<file path="src/rtl/mips_ctrl_pkg.sv">
// Shared types and encodings for the multi-cycle MIPS control FSM.
// Define JUMP_EN to add the JUMP state and opcode 2 support.
package mips_ctrl_pkg;

  typedef enum logic [3:0] {
    FETCH    = 4'd0,
    DECODE   = 4'd1,
    MEM_ADDR = 4'd2,
    MEM_RD   = 4'd3,
    MEM_WB   = 4'd4,
    MEM_WR   = 4'd5,
    R_EXEC   = 4'd6,
    R_WB     = 4'd7,
    BRANCH   = 4'd8,
    HALT     = 4'd9
`ifdef JUMP_EN
    , JUMP   = 4'd10
`endif
  } state_e;

  localparam logic [5:0] OP_RTYPE = 6'd0;
  localparam logic [5:0] OP_LW    = 6'd35;
  localparam logic [5:0] OP_SW    = 6'd43;
  localparam logic [5:0] OP_BEQ   = 6'd4;
  localparam logic [5:0] OP_J     = 6'd2;

  localparam logic [1:0] ALUOP_ADD   = 2'b00;
  localparam logic [1:0] ALUOP_SUB   = 2'b01;
  localparam logic [1:0] ALUOP_FUNCT = 2'b10;

  localparam logic [1:0] ALUSRCB_REG   = 2'b00;
  localparam logic [1:0] ALUSRCB_FOUR  = 2'b01;
  localparam logic [1:0] ALUSRCB_IMM   = 2'b10;
  localparam logic [1:0] ALUSRCB_BROFF = 2'b11;

  localparam logic [1:0] PCSRC_ALU    = 2'b00;
  localparam logic [1:0] PCSRC_ALUOUT = 2'b01;
  localparam logic [1:0] PCSRC_JUMP   = 2'b10;

  localparam int unsigned WAIT_CNT_W = 8;

  // States that stall on mem_ready and therefore run the wait timer.
  function automatic logic is_wait_state(state_e s);
    return (s == FETCH) || (s == MEM_RD) || (s == MEM_WR);
  endfunction

endpackage

</file>
<file path="src/rtl/mem_wait_timer.sv">
// Counts memory wait cycles and flags the cycle whose increment reaches TIMEOUT_CYCLES.
module mem_wait_timer
  import mips_ctrl_pkg::*;
#(
  parameter int unsigned TIMEOUT_CYCLES = 16
) (
  input  logic clk,
  input  logic rst,
  input  logic clear,
  input  logic inc,
  output logic expire
);

  logic [WAIT_CNT_W-1:0] count_q;

  always_ff @(posedge clk or posedge rst) begin
    if (rst) begin
      count_q <= '0;
    end else if (clear) begin
      count_q <= '0;
    end else if (inc) begin
      count_q <= count_q + 8'd1;
    end
  end

  // Fires on the wait cycle that would take the count to TIMEOUT_CYCLES.
  assign expire = inc && (count_q == 8'(TIMEOUT_CYCLES - 1));

endmodule

</file>
<file path="src/rtl/multicycle_control.sv">
// Multi-cycle MIPS datapath control FSM with memory wait timeout and sticky error.
// Define JUMP_EN to decode opcode 2 into the JUMP state.
module multicycle_control
  import mips_ctrl_pkg::*;
#(
  parameter int unsigned TIMEOUT_CYCLES = 16
) (
  input  logic       clk,
  input  logic       rst,
  input  logic [5:0] opcode,
  input  logic       mem_ready,
  output logic       PCWrite,
  output logic       PCWriteCond,
  output logic       IorD,
  output logic       MemRead,
  output logic       MemWrite,
  output logic       IRWrite,
  output logic       MemtoReg,
  output logic       RegDst,
  output logic       RegWrite,
  output logic       ALUSrcA,
  output logic [1:0] ALUSrcB,
  output logic [1:0] ALUOp,
  output logic [1:0] PCSource,
  output logic [3:0] state,
  output logic       instr_done,
  output logic       err
);

  state_e state_q;
  logic   err_q;
  logic   in_wait;
  logic   expire;

  assign in_wait = is_wait_state(state_q);

  mem_wait_timer #(
    .TIMEOUT_CYCLES(TIMEOUT_CYCLES)
  ) u_timer (
    .clk   (clk),
    .rst   (rst),
    .clear (mem_ready || !in_wait),
    .inc   (in_wait && !mem_ready),
    .expire(expire)
  );

  always_ff @(posedge clk or posedge rst) begin
    if (rst) begin
      state_q <= FETCH;
      err_q   <= 1'b0;
    end else begin
      unique case (state_q)
        FETCH: begin
          if (mem_ready) begin
            state_q <= DECODE;
          end else if (expire) begin
            state_q <= HALT;
            err_q   <= 1'b1;
          end
        end
        DECODE: begin
          case (opcode)
            OP_RTYPE:     state_q <= R_EXEC;
            OP_LW, OP_SW: state_q <= MEM_ADDR;
            OP_BEQ:       state_q <= BRANCH;
`ifdef JUMP_EN
            OP_J:         state_q <= JUMP;
`endif
            default: begin
              state_q <= FETCH;
              err_q   <= 1'b1;
            end
          endcase
        end
        MEM_ADDR: state_q <= (opcode == OP_LW) ? MEM_RD : MEM_WR;
        MEM_RD: begin
          if (mem_ready) begin
            state_q <= MEM_WB;
          end else if (expire) begin
            state_q <= HALT;
            err_q   <= 1'b1;
          end
        end
        MEM_WB: state_q <= FETCH;
        MEM_WR: begin
          if (mem_ready) begin
            state_q <= FETCH;
          end else if (expire) begin
            state_q <= HALT;
            err_q   <= 1'b1;
          end
        end
        R_EXEC: state_q <= R_WB;
        R_WB:   state_q <= FETCH;
        BRANCH: state_q <= FETCH;
`ifdef JUMP_EN
        JUMP:   state_q <= FETCH;
`endif
        HALT:   state_q <= HALT;
        default: state_q <= FETCH;
      endcase
    end
  end

  // Outputs decode from the state register; reset masks every strobe while held.
  always_comb begin
    PCWrite     = 1'b0;
    PCWriteCond = 1'b0;
    IorD        = 1'b0;
    MemRead     = 1'b0;
    MemWrite    = 1'b0;
    IRWrite     = 1'b0;
    MemtoReg    = 1'b0;
    RegDst      = 1'b0;
    RegWrite    = 1'b0;
    ALUSrcA     = 1'b0;
    ALUSrcB     = ALUSRCB_REG;
    ALUOp       = ALUOP_ADD;
    PCSource    = PCSRC_ALU;
    instr_done  = 1'b0;
    if (!rst) begin
      unique case (state_q)
        FETCH: begin
          MemRead = 1'b1;
          ALUSrcB = ALUSRCB_FOUR;
          IRWrite = mem_ready;
          PCWrite = mem_ready;
        end
        DECODE:   ALUSrcB = ALUSRCB_BROFF;
        MEM_ADDR: begin
          ALUSrcA = 1'b1;
          ALUSrcB = ALUSRCB_IMM;
        end
        MEM_RD: begin
          MemRead = 1'b1;
          IorD    = 1'b1;
        end
        MEM_WB: begin
          RegWrite   = 1'b1;
          MemtoReg   = 1'b1;
          instr_done = 1'b1;
        end
        MEM_WR: begin
          MemWrite   = 1'b1;
          IorD       = 1'b1;
          instr_done = mem_ready;
        end
        R_EXEC: begin
          ALUSrcA = 1'b1;
          ALUOp   = ALUOP_FUNCT;
        end
        R_WB: begin
          RegWrite   = 1'b1;
          RegDst     = 1'b1;
          instr_done = 1'b1;
        end
        BRANCH: begin
          ALUSrcA     = 1'b1;
          ALUOp       = ALUOP_SUB;
          PCWriteCond = 1'b1;
          PCSource    = PCSRC_ALUOUT;
          instr_done  = 1'b1;
        end
`ifdef JUMP_EN
        JUMP: begin
          PCWrite    = 1'b1;
          PCSource   = PCSRC_JUMP;
          instr_done = 1'b1;
        end
`endif
        HALT: ;
        default: ;
      endcase
    end
  end

  assign state = state_q;
  assign err   = err_q;

endmodule

</file>
<file path="config.mk">
export PLATFORM = ihp-sg13g2
export DESIGN_NAME = multicycle_control
export DESIGN_NICKNAME = d
export VERILOG_FILES = /design/src/rtl/mips_ctrl_pkg.sv /design/src/rtl/mem_wait_timer.sv /design/src/rtl/multicycle_control.sv
export SDC_FILE = /design/constraint.sdc
export NUM_CORES = 1
export LEC_CHECK = 0
export BUFFER_PORTS_ARGS = -buffer_cell sg13g2_buf_2
export CELL_PAD_IN_SITES_DETAIL_PLACEMENT = 0
export CELL_PAD_IN_SITES_GLOBAL_PLACEMENT = 1
export CORE_AREA = 20 20 86 89
export DETAILED_ROUTE_END_ITERATION = 10
export DIE_AREA = 0 0 106 109
export GPL_TIMING_DRIVEN = 0
export PLACE_DENSITY_LB_ADDON = 0.1
export SETUP_SLACK_MARGIN = 0.05
export SYNTH_ARGS = -nofsm -noshare
export SYNTH_HDL_FRONTEND = slang
export SYNTH_SLANG_ARGS = --single-unit
</file>
<file path="constraint.sdc">
create_clock -name clk -period 1.5 [get_ports clk]
set_clock_uncertainty 0.05 [all_clocks]
set_input_delay 0.075 -clock clk [delete_from_list [all_inputs] [get_ports clk]]
set_output_delay 0.075 -clock clk [all_outputs]
set_load 0.01 [all_outputs]
</file>
After elaboration in Yosys (flattened, before gate mapping):

Index checks and enable logic that the tools add are counted.

* register bits after elaboration: 13
* input port bits: 9
* output and inout bits: 22
* word-level logic and storage cells: 79

* add/sub/neg operators: 1
* equality and inequality tests: 16
* mux-type cells: 39
* reduce and logical (&&, ||, !) cells: 20

Operators by type and width (count)
* 4-bit one-hot mux with 7 select lines: 1
* 1-bit 2-to-1 mux: 24
* 4-bit by 3-bit == test with 1-bit output, second input constant: 4
* 4-bit 2-to-1 mux: 4
* 8-bit 2-to-1 mux: 2
* 6-bit == test, second input constant: 2
* 4-bit one-hot mux with 3 select lines: 1
* 3-bit OR reduction: 3
* 8-bit by 1-bit adder with 8-bit output, second input constant: 1
* 4-bit by 2-bit == test with 1-bit output, second input constant: 2
* 4-bit == test, second input constant: 2
* 8-bit by 4-bit == test with 1-bit output, second input constant: 1
* 2-bit OR reduction: 4
* 6-bit by 3-bit == test with 1-bit output, second input constant: 1
* 6-bit logical NOT: 1
* 2-bit one-hot mux with 3 select lines: 1
* 4-bit by 1-bit == test with 1-bit output, second input constant: 1
* 4-bit logical NOT: 1
* 2-bit 2-to-1 mux: 2
* 2-bit inequality test, second input constant: 2
* 1-bit one-hot mux with 2 select lines: 2
* 2-bit one-hot mux with 2 select lines: 1
* 4-bit AND reduction: 1
* 2-bit nonzero test: 2
* 6 further kinds: 10

Depth between registers and ports, before layout:

Gate-level depths: netlist of run 1.

* word-level depth: 8
* mapped depth: 6
* depth with buffers taken out: 5

Cells and area by module:

From an unflattened synthesis of run 1, not the netlist that was laid out.

* cells, all modules: 133
* area total of the unflattened synthesis: 1821.5 um2

By module, submodules not included
* multicycle_control: instances 1, cells each 93, area each 1101.2 um2, seq. area each 244.9 um2
* mem_wait_timer: instances 1, cells each 40, area each 720.3 um2, seq. area each 391.9 um2

Worst setup path after synthesis of run 1:

OpenSTA, ideal clock, no wires.

* path type: reg-to-output
* start: register state_q[3], in the netlist state[3]
* end: output PCWrite
* data arrival time: 960 ps
* data required time: 1375 ps
* setup slack: 415 ps
* stages on the path, launching flop included: 6
* buffers on the path: 2
* cells stage by stage: dfrbpq_1 -> buf_1 -> nor2_1 -> nand2_1 -> nor4_1 -> buf_1

* word-level cells in the longest chain between the ends: 3

RTL lines
* start, declared: line multicycle_control.sv:30 `state_e state_q;`
* start signal, assigned: line multicycle_control.sv:75 `MEM_ADDR: state_q <= (opcode == OP_LW) ? MEM_RD : MEM_WR;`
* 4-bit logical NOT
* 1-bit 2-to-1 mux (2 in a row)
* end, declared: line multicycle_control.sv:12 `output logic PCWrite,`

Every way passes these cells.

Worst setup path after layout of run 1:

* start: register state_q[1], in the netlist state[1]
* end: output instr_done

* word-level cells in the longest chain between the ends: 4
* elaborated cells between the ends (all ways): 7
* classes of those cells: 4 x eq/ne; 2 x mux; 1 x reduce/logical

RTL lines
* 4-bit == test or 4-bit by 3-bit == test with 1-bit output (tied branches): line multicycle_control.sv:122 `unique case (state_q)`
* 3-bit OR reduction (no line)
* 1-bit one-hot mux with 2 select lines (*): line multicycle_control.sv:122
* 1-bit 2-to-1 mux (*): line multicycle_control.sv:121 `if (!rst) begin`
* end, declared: line multicycle_control.sv:26 `output logic instr_done,`

Every way passes the cells marked *; elsewhere a longest branch is shown, timed or not.

==> results of run 1 <==
-- stage by stage --
stage                     total power (uW)  setup slack, ns  cells  cell area, um2  hold slack (ns)
after floorplan                        558            0.415    115            1610            0.139
after global placement                 598            0.311    144            1870            0.245
after detailed placement               605            0.128    151            1920            0.248
after CTS                              710           0.0506    155            1950           0.0892
after global routing                   737           0.0336    158            2010           0.0827
final                                  706            0.160    158            2010           0.0964
-- registers in the layout, summed over array words and instances (netlist names) --
register         cells
state                4
u_timer.count_q      8
err                  1
-- cells in the final DEF (no fill, tap or decap), types with 5 or more instances in the layout --
master	synthesis	final
nand2b_1	6	6
nor2b_1	6	5
xor2_1	5	5
buf_1	7	15
buf_2	0	34
inv_1	4	5
o21ai_1	9	9
dfrbpq_1	13	13
nor2_1	17	16
nand2_1	8	8
-- area by class of cell --
type	count	share of cell area [%]
Buffer	8	3.71
Clock buffer	3	1.36
Clock inverter	1	0.271
Inverter	4	1.08
Multi-Input combinational cell	89	44.6
Sequential cell	13	31.7
Tie cell	1	0.362
Timing Repair Buffer	39	16.9
-- metal layers --
metal | vias up | global-route usage [%] | routed length [um]
Metal1 | 484 | - | -
Metal2 | 394 | 10.7 | 1920
Metal3 | 6 | 8.09 | 1750
Metal4 | 0 | 0 | 13
Metal5 | - | 0 | 0
-- worst max-delay path, cell delays in order, from the launching register on --
cell and delay, ns:
dfrbpq_1 0.27, buf_1 0.13, buf_1 0.18, nand2b_1 0.16, o21ai_1 0.07, nor2_1 0.05
or2_1 0.10, buf_2 0.08
-- worst max path at each step --
stage | end | depth (start not counted) | from | slack [ns]
global route | instr_done | 7 | state[1]$_DFF_PP0_ | 0.03
global placement | state[0]$_DFF_PP0_ | 5 | state[1]$_DFF_PP0_ | 0.31
finish | instr_done | 7 | state[1]$_DFF_PP0_ | 0.16
detailed placement | state[0]$_DFF_PP0_ | 7 | state[2]$_DFF_PP0_ | 0.13
floorplan | PCWrite | 5 | state[3]$_DFF_PP0_ | 0.41
CTS | PCWrite | 7 | state[3]$_DFF_PP0_ | 0.05
-- synthesized netlist by cell type (all sizes together) --
master,instances,share of area (%)
a21o,2,1.6
a21oi,3,1.7
a22oi,3,2.0
and2,2,1.1
and3,1,0.79
and4,2,1.8
buf,8,4.6
dfrbpq,13,40
inv,4,1.4
mux2,1,1.2
nand2,8,3.6
nand2b,6,3.4
nand3,4,2.3
nand4,2,1.4
nor2,17,7.7
nor2b,6,3.4
nor3,4,2.3
nor4,5,3.4
o21ai,9,5.1
or2,4,2.3
or3,1,0.79
or4,1,0.90
tielo,1,0.45
xnor2,3,2.7
xor2,5,4.5
-- power by group --
group	internal (uW)	switching (uW)
Sequential	476	10.1
Clock	42.1	67.0
Combinational	49.0	61.9
Total	567	139
-- logic make-up after synthesis --
group                     after synthesis  share of synthesized area [%]
AOI/OAI and AO/OA                      17                           10.4
xor gates and xnor gates                8                           7.23
buffers and inverters                  12                           5.99
DFF                                    13                           39.7
muxes                                   1                           1.24
other                                   1                          0.452
and+or+nand+nor                        63                           35.0
-- what timing repair did --
action / CTS / global route
gates resized for setup: 0 / 6
endpoints found under the hold margin: 0 / 0
setup buffers: 0 / 3
hold buffers: 0 / 0
endpoints found under the setup margin: 0 / 12
==> flow_metrics.tcl, run 1 <==
set metrics [dict create \
    status "finished, final reports clean" \
    multi_input_area_um2 894 \
    cts-root-buf "buf_2" \
    maxCapViolCount 0 \
    powerDensity_nw_per_um2 352 \
    period_share_pct 89.4 \
    cts.path.max_buffers 2 \
    die_w_um 106 \
    drive_gt1_share_pct 25.3 \
    grt_pass1_wl_um 6090 \
    finalHoldViolCount 0 \
    syn-num-nets 124 \
    avgRoutedWirePerCell_um 23.3 \
    avgSynthCellArea_um2 14.0 \
    crit_type "flip-flop to output pin" \
    vias 884 \
    io_pins 31 \
    critical_path.endpoint_type "output pin" \
    period_needed_ns 1.34 \
    cts_sinks 13 \
    synth_seq_area_share_pct 39.7 \
    worst-path-max-fanout 8 \
    antenna_left 0 \
    rsz0062_at_grt "yes" \
    drv_fanout 0 \
    yosysWarnings 1 \
    critPathLaunchType "flip-flop" \
    worstPathRequired_ns 1.37 \
    cts_tree "done" \
    drt_first_iter_violations 39 \
    drt_first_pass_iters 4 \
    setup_viol 0 \
    grt_max_degree 9 \
    grt_pass1_vias 990 \
    synthCells 115 \
    r2r_end "err$_DFFE_PP0P_" \
    p_leak_uw 0.146 \
    dp_hpwl_um 3030 \
    hp-class "input port to async pin" \
    grt_usage_pct 4.65 \
    grt_overflow_total 0 \
    max_freq_mhz 746 \
    viasPerCell 5.59 \
    die-area_um2 11600 \
    drv_slew 0 \
    numCtsBuffers 3 \
    fillCellCount 271 \
    ir_drop_uv 2620 \
    tap-cell-count 0 \
    antennaDiodeCount 0 \
    globalplace.congestion 0.508 \
    core_area_um2 4230 \
    max_slew_margin_pct 89.9 \
    drc_errors 0 \
    fin_tns_setup_ns 0 \
    die_h_um 109 \
    reg2reg_from "state[2]$_DFF_PP0_" \
    worst_pin_slew_ns 0.252 \
    seqCellArea_um2 637 \
    synthesis.area_um2 1610 \
    num_rows 17 \
    clk_latency_ns 0.17 \
    clkTransAtPathRegs_ns 0.07 \
    wirelength_um 3690 \
    ys_types 26 \
    initial_utilization_pct 38.0 \
    reg2reg_depth 8 \
    num-nets-final 168 \
    worstPathArrival_ns 1.22 \
    fin_util_pct 47.5 \
    r2r_slack_ns 0.20 \
    antenna_found_initial 0 \
    synthToLayoutAreaGrowth_pct 25.0 \
    port_buffers 29 \
    ys_seq_elements 13 \
    htreeDepth 1 \
]
Note: power is estimated with default switching activity, not from simulation.
==> run 2, diff against run 1 <==
CORE_AREA = 20 20 86 95   (was 20 20 86 89)
CTS_CLUSTER_SIZE = 8   (was default)
DIE_AREA = 0 0 106 115   (was 0 0 106 109)
SYNTH_HIERARCHICAL = 1   (was default)
==> run 2 against run 1 <==
- the run now ends with setup timing unresolved
- register-to-register slack got worse by 0.30 ns
- combinational power up 82%
- hold slack lost 0.017 ns
- first-iteration DRC count rose by 97%
- cell area rose by 24%
- clock power increased by 38%
- sequential power grew 4.1%
- synthesized area rose by 13%
- via count is 28% higher
- non-clock buffer count is 21 higher
- utilization increased by 5.2 points
- critical endpoint is now state[2]$_DFF_PP0_
- highest routed layer unchanged
==> flow_metrics.tcl, run 2 <==
set metrics [dict create \
    max_slew_margin_pct 90.8 \
    powerDensity_nw_per_um2 345 \
    globalplace.congestion 0.557 \
    num_rows 19 \
    maxCapViolCount 0 \
    wirelength_um 4510 \
    synth_most_common_cell "nor2_1" \
    status "finished with violations" \
    rsz0062_at_grt "yes" \
    violations "setup timing" \
    p_comb_share_pct 23.5 \
    largest_reg_flops 8 \
    period_needed_ns 1.60 \
    synthToLayoutAreaGrowth_pct 36.6 \
    grt_overflow_total 0 \
    finalHoldViolCount 0 \
    avgRoutedWirePerCell_um 23.3 \
    grt_max_degree 9 \
    drt_first_iter_violations 77 \
    io_pins 31 \
    power.internal_uw 672 \
    worst-path-max-fanout 8 \
    num-nets-final 204 \
    period_share_pct 107 \
    drive_gt1_share_pct 28.9 \
    ir_drop_uv 1530 \
    avgSynthCellArea_um2 13.7 \
    p_clk_share_pct 17.5 \
    yosysWarnings 4 \
    grt_pass1_vias 1082 \
    viasPerCell 5.83 \
    regMostFlops "u_timer/count_q" \
    grt_usage_pct 5.23 \
    die-area_um2 12200 \
    drv_slew 0 \
    core_area_um2 4720 \
    pre_cts_ws_ns -0.566 \
    fillCellCount 286 \
    htreeDepth 1 \
    initial_utilization_pct 38.6 \
    drv_fanout 0 \
    syn-num-nets 142 \
    dp_hpwl_um 3300 \
    hp-class "input port to flip-flop" \
    worstPathArrival_ns 1.60 \
    port_buffers 29 \
    synthesis.area_um2 1820 \
    ys_types 27 \
    fin_hold_ws_ns 0.0794 \
    max_freq_mhz 625 \
    antenna_found_initial 0 \
    crit_type "flip-flop to flip-flop" \
    p_leak_uw 0.153 \
    cts-root-buf "buf_4" \
    synth_ff_type "dfrbpq_1" \
    power.switching_uw 186 \
    seqCellArea_um2 644 \
    tap-cell-count 0 \
    wl_metal2_um 2700 \
    grt_pass1_wl_um 6920 \
    cts_sinks 13 \
    seq_power_share_pct 59.0 \
    cts.path.max_buffers 2 \
    most-common-layout-cells "32 x buf_2, 27 x buf_1, 13 x nor2_1" \
    synthCells 133 \
    critical_path.endpoint_type "flip-flop" \
    fin_ws_ns -0.0993 \
    place_inst 167 \
    antennaDiodeCount 0 \
    netlist.area_leader.share_pct 35.0 \
    synth_top_area_cell "dfrbpq_1" \
    synth_seq_area_share_pct 35.0 \
    numCtsBuffers 3 \
    clkTransAtPathRegs_ns 0.05 \
    swShare_pct 21.7 \
    dr_wl_metal3_um 1680 \
    cts_hold_buf 0 \
    synth.top_cells.by_area "dfrbpq_1 35%, nor2_1 6.0%, o21ai_1 5.5%" \
    worst_pin_slew_ns 0.231 \
    synthTopCellsByCount "15 x nor2_1, 13 x dfrbpq_1, 11 x o21ai_1" \
    cts_tree "done" \
    die_w_um 106 \
    die_h_um 115 \
    drt_first_pass_iters 4 \
    clk_latency_ns 0.17 \
    fin_util_pct 52.7 \
    total_power_uw 858 \
    worstPathRequired_ns 1.51 \
    antenna_left 0 \
    multi_input_area_um2 1010 \
    setup_viol 5 \
    finalNonFillerCells 194 \
    wl_metal4_um 127 \
    drc_errors 0 \
    ys_seq_elements 13 \
    layout_commonest_cell "buf_2" \
    critPathLaunchType "flip-flop" \
    vias 1131 \
]
## run 2: area by class of cell
type | count | area share [%]
multi-input combinational | 99 | 40.8
sequential | 13 | 25.9
timing repair buffer | 57 | 20.9
buffer | 11 | 7.73
inverter | 9 | 2.48
clock buffer | 3 | 1.75
tie | 1 | 0.292
clock inverter | 1 | 0.219
## run 2: logic make-up (layout without fill, tap and decap cells)
logic type	Yosys count	in the layout	synth area share (%)
flip-flops	13	13	35.0
buffers and inverters	20	81	11.3
other	1	1	0.398
AO/OA/AOI/OAI	23	23	12.1
AND/OR/NAND/NOR	69	69	35.7
XOR/XNOR	7	7	5.58
## run 2: power by group through the flow
| stage | clock network [uW] | logic [uW] | registers [uW] |
|---|---|---|---|
| 2_1_floorplan | 0 | 92.6 | 514 |
| 3_3_place_gp | 0 | 147 | 511 |
| 3_5_place_dp | 0 | 153 | 512 |
| 4_1_cts | 156 | 211 | 504 |
| 5_1_grt | 170 | 220 | 506 |
| 6_report | 150 | 202 | 506 |
## run 2: metrics by stage
step | area [um2] | setup TNS, ns
5_1_grt | 2490 | -1.22
6_report | 2490 | -0.285
3_5_place_dp | 2160 | -3.80
2_1_floorplan | 1860 | -0.0362
4_1_cts | 2490 | -0.427
3_3_place_gp | 2120 | -0.920
## run 2: worst paths after layout
check | depth (start not counted) | slack (ns) | to | from
setup reg to reg | 14 | -0.1 | state[2]$_DFF_PP0_ | state[1]$_DFF_PP0_
hold / removal | 3 | 0.08 | state[3]$_DFF_PP0_ | opcode[2]
max in group asynchronous | 2 | 1.09 | u_timer/count_q[6]$_DFFE_PP0P_ | rst
setup / recovery | 14 | -0.1 | state[2]$_DFF_PP0_ | state[1]$_DFF_PP0_
min in group asynchronous | 2 | 0.24 | state[1]$_DFF_PP0_ | rst
hold reg to reg | 2 | 0.27 | u_timer/count_q[7]$_DFFE_PP0P_ | u_timer/count_q[7]$_DFFE_PP0P_
## run 2: layer usage
layer / part of all wire (%) / vias to the layer above / track usage (%)
Metal1: - / 590 / -
Metal2: 60 / 508 / 15.3
Metal3: 37 / 33 / 6.87
Metal4: 2.8 / 0 / 0
Metal5: 0 / - / 0
## run 2: repair_timing
| action | 4_1_cts | 5_1_grt |
|---|---|---|
| setup endpoints to repair | 13 | 11 |
| pin swaps | 5 | 9 |
| setup buffers | 25 | 3 |
| endpoints found under the hold margin | 0 | 0 |
| resized for setup | 18 | 6 |
## run 2: worst max-delay path, stage by stage, from the launching register on
cell and delay [ns]:
dfrbpq_2 0.21, buf_8 0.08, buf_8 0.08, nand3b_1 0.09, o21ai_1 0.09, nand2_2 0.10
buf_8 0.10, inv_8 0.02, nand4_1 0.09, buf_4 0.11, nor3_2 0.12, nor2_2 0.08
a22oi_1 0.10, or3_1 0.11, nand3_1 0.07
==> run 3, diff against run 2 <==
CTS_BUF_LIST = sg13g2_buf_8 sg13g2_buf_16   (was default)
SETUP_SLACK_MARGIN = 0.02   (was 0.05)
==> run 3 against run 2 <==
- the run still ends with setup timing unresolved
- global-route usage rose by 0.12 points
- via count shrank 1.4%
- sequential share of layout area fell by 0.26 points
- count of clock-buffer cells in the layout is the same
- hold slack improved by 0.055 ns
==> flow_metrics.tcl, run 3 (synthesized netlist as in run 2, its figures left out) <==
set metrics [dict create \
    place_inst 167 \
    worst_pin_slew_ns 0.235 \
    setup_viol 3 \
    fin_ws_ns -0.0444 \
    r2r_end "state[1]$_DFF_PP0_" \
    crit_chain "xor2_1, o21ai_1, nand2_2, buf_8, inv_8, nand4_1, buf_4, nor3_2, buf_1, nor4_2, o21ai_1, nand3_1" \
    regMostFlops "u_timer/count_q" \
    num-nets-final 206 \
    die-area_um2 12200 \
    seqCellArea_um2 644 \
    port_buffers 29 \
    tap-cell-count 0 \
    grt_pass1_vias 1112 \
    max_slew_margin_pct 90.6 \
    die_w_um 106 \
    use_metal4_pct 0 \
    antenna_found_initial 0 \
    viasPerCell 5.69 \
    drc_errors 0 \
    fin_tns_setup_ns -0.0687 \
    initial_utilization_pct 38.6 \
    drive_gt1_share_pct 30.1 \
    io_pins 31 \
    rsz0062_at_grt "yes" \
    worstPathArrival_ns 1.49 \
    antennaDiodeCount 0 \
    cts_hold_buf 0 \
    htreeDepth 1 \
    worstPathRequired_ns 1.45 \
    grt_usage_pct 5.36 \
    globalplace.congestion 0.558 \
    crit_top_cell "o21ai_1" \
    grt_max_degree 9 \
    hp-class "input port to flip-flop" \
    crit_type "flip-flop to flip-flop" \
    status "finished with violations" \
    hold_path.startpoint "opcode[2]" \
    cp_slowest_cell "dfrbpq_2" \
    wirelength_um 4490 \
    p_leak_uw 0.149 \
    most-common-layout-cells "33 x buf_2, 30 x buf_1, 13 x nor2_1" \
    metal3_usage_pct 6.99 \
    critPathLaunchType "flip-flop" \
    worst-path-max-fanout 8 \
    dp_hpwl_um 3290 \
    hold_depth 3 \
    drt_first_pass_iters 4 \
    drv_fanout 0 \
    vias 1115 \
    numCtsBuffers 3 \
    grt_pass1_wl_um 7060 \
    clk_latency_ns 0.13 \
    antenna_left 0 \
    critical_path.endpoint_type "flip-flop" \
    ir_drop_uv 4570 \
    cts_tree "done" \
    finalHoldViolCount 0 \
    finalNonFillerCells 196 \
    die_h_um 115 \
    maxCapViolCount 0 \
    fin_hold_ws_ns 0.134 \
    num_rows 19 \
    violations "setup timing" \
    max_freq_mhz 648 \
    reg2reg_depth 12 \
    layout_commonest_cell "buf_2" \
    drt_first_iter_violations 61 \
    synthToLayoutAreaGrowth_pct 37.9 \
    cts.path.max_buffers 2 \
    r2r_slack_ns -0.04 \
    drv_slew 0 \
    period_needed_ns 1.54 \
    pre_cts_ws_ns -0.531 \
    hold_end "state[3]$_DFF_PP0_" \
    period_share_pct 103 \
    grt-busiest-layer "Metal2" \
    core_area_um2 4720 \
    multi_input_area_um2 1040 \
    cpPeakStageDelay_ns 0.22 \
    largest_reg_flops 8 \
    clkTransAtPathRegs_ns 0.03 \
    cts-root-buf "buf_8" \
    grt_overflow_total 0 \
    cts_sinks 13 \
    fillCellCount 296 \
    use_metal2_pct 15.7 \
    reg2reg_from "state[2]$_DFF_PP0_" \
    avgRoutedWirePerCell_um 22.9 \
    powerDensity_nw_per_um2 375 \
]
run 3: changes by cell type in the layout (fill, tap and decap cells not counted), moves of 2 or more:
cell,previous run,this run
a21oi_1,6,3
buf_1,27,30
buf_4,4,2
a21oi_2,1,4
run 3: report_power, final:
group          switching, uW  total (uW)  internal, uW
combinational           97.3         195          98.1
sequential              15.8         513           497
clock                   83.5         233           150
run 3: stage by stage:
stage | total power [uW] | instance area, um2 | util [%]
floorplan | 606 | 1860 | -
global placement | 659 | 2120 | 44.9
detailed placement | 665 | 2160 | 45.6
CTS | 957 | 2530 | 53.6
global route | 987 | 2510 | 53.2
finish | 942 | 2510 | 53.2
run 3: cell type report:
class | count | share of cell area [%]
multi-input combinational | 99 | 41.3
sequential | 13 | 25.6
timing repair buffer | 62 | 22.5
buffer | 8 | 4.84
clock buffer | 3 | 2.82
inverter | 9 | 2.45
tie | 1 | 0.289
clock inverter | 1 | 0.217
run 3: per-layer routing:
layer   share of wire, %  routed length (um)  vias up
Metal5                 0                   0        -
Metal4               2.6                 116        0
Metal3                38                1690       26
Metal2                60                2690      492
Metal1                 -                   -      597
run 3: worst max path at each step:
stage,start,end,slack (ns),depth (start not counted)
after global placement,state[1]$_DFF_PP0_,state[2]$_DFF_PP0_,-0.28,12
after floorplan,state[0]$_DFF_PP0_,state[2]$_DFF_PP0_,-0.02,12
after global routing,state[0]$_DFF_PP0_,state[1]$_DFF_PP0_,-0.16,13
final,state[2]$_DFF_PP0_,state[1]$_DFF_PP0_,-0.04,12
after detailed placement,state[1]$_DFF_PP0_,state[0]$_DFF_PP0_,-0.53,14
after CTS,state[0]$_DFF_PP0_,state[2]$_DFF_PP0_,-0.1,15
run 3: worst max-delay path: cells and delay by family, from the launching register on:
family                    cells  cell delay (ns)
DFF                           1             0.22
AOI/OAI and AO/OA             2             0.25
and+or+nand+nor               5             0.44
xor gates and xnor gates      1             0.11
buffers and inverters         4             0.33
run 3: repair_timing:
action / 4_1_cts / 5_1_grt
setup buffers: 25 / 9
resized for setup: 20 / 13
pin swaps: 7 / 16
endpoints found under the setup margin: 12 / 10
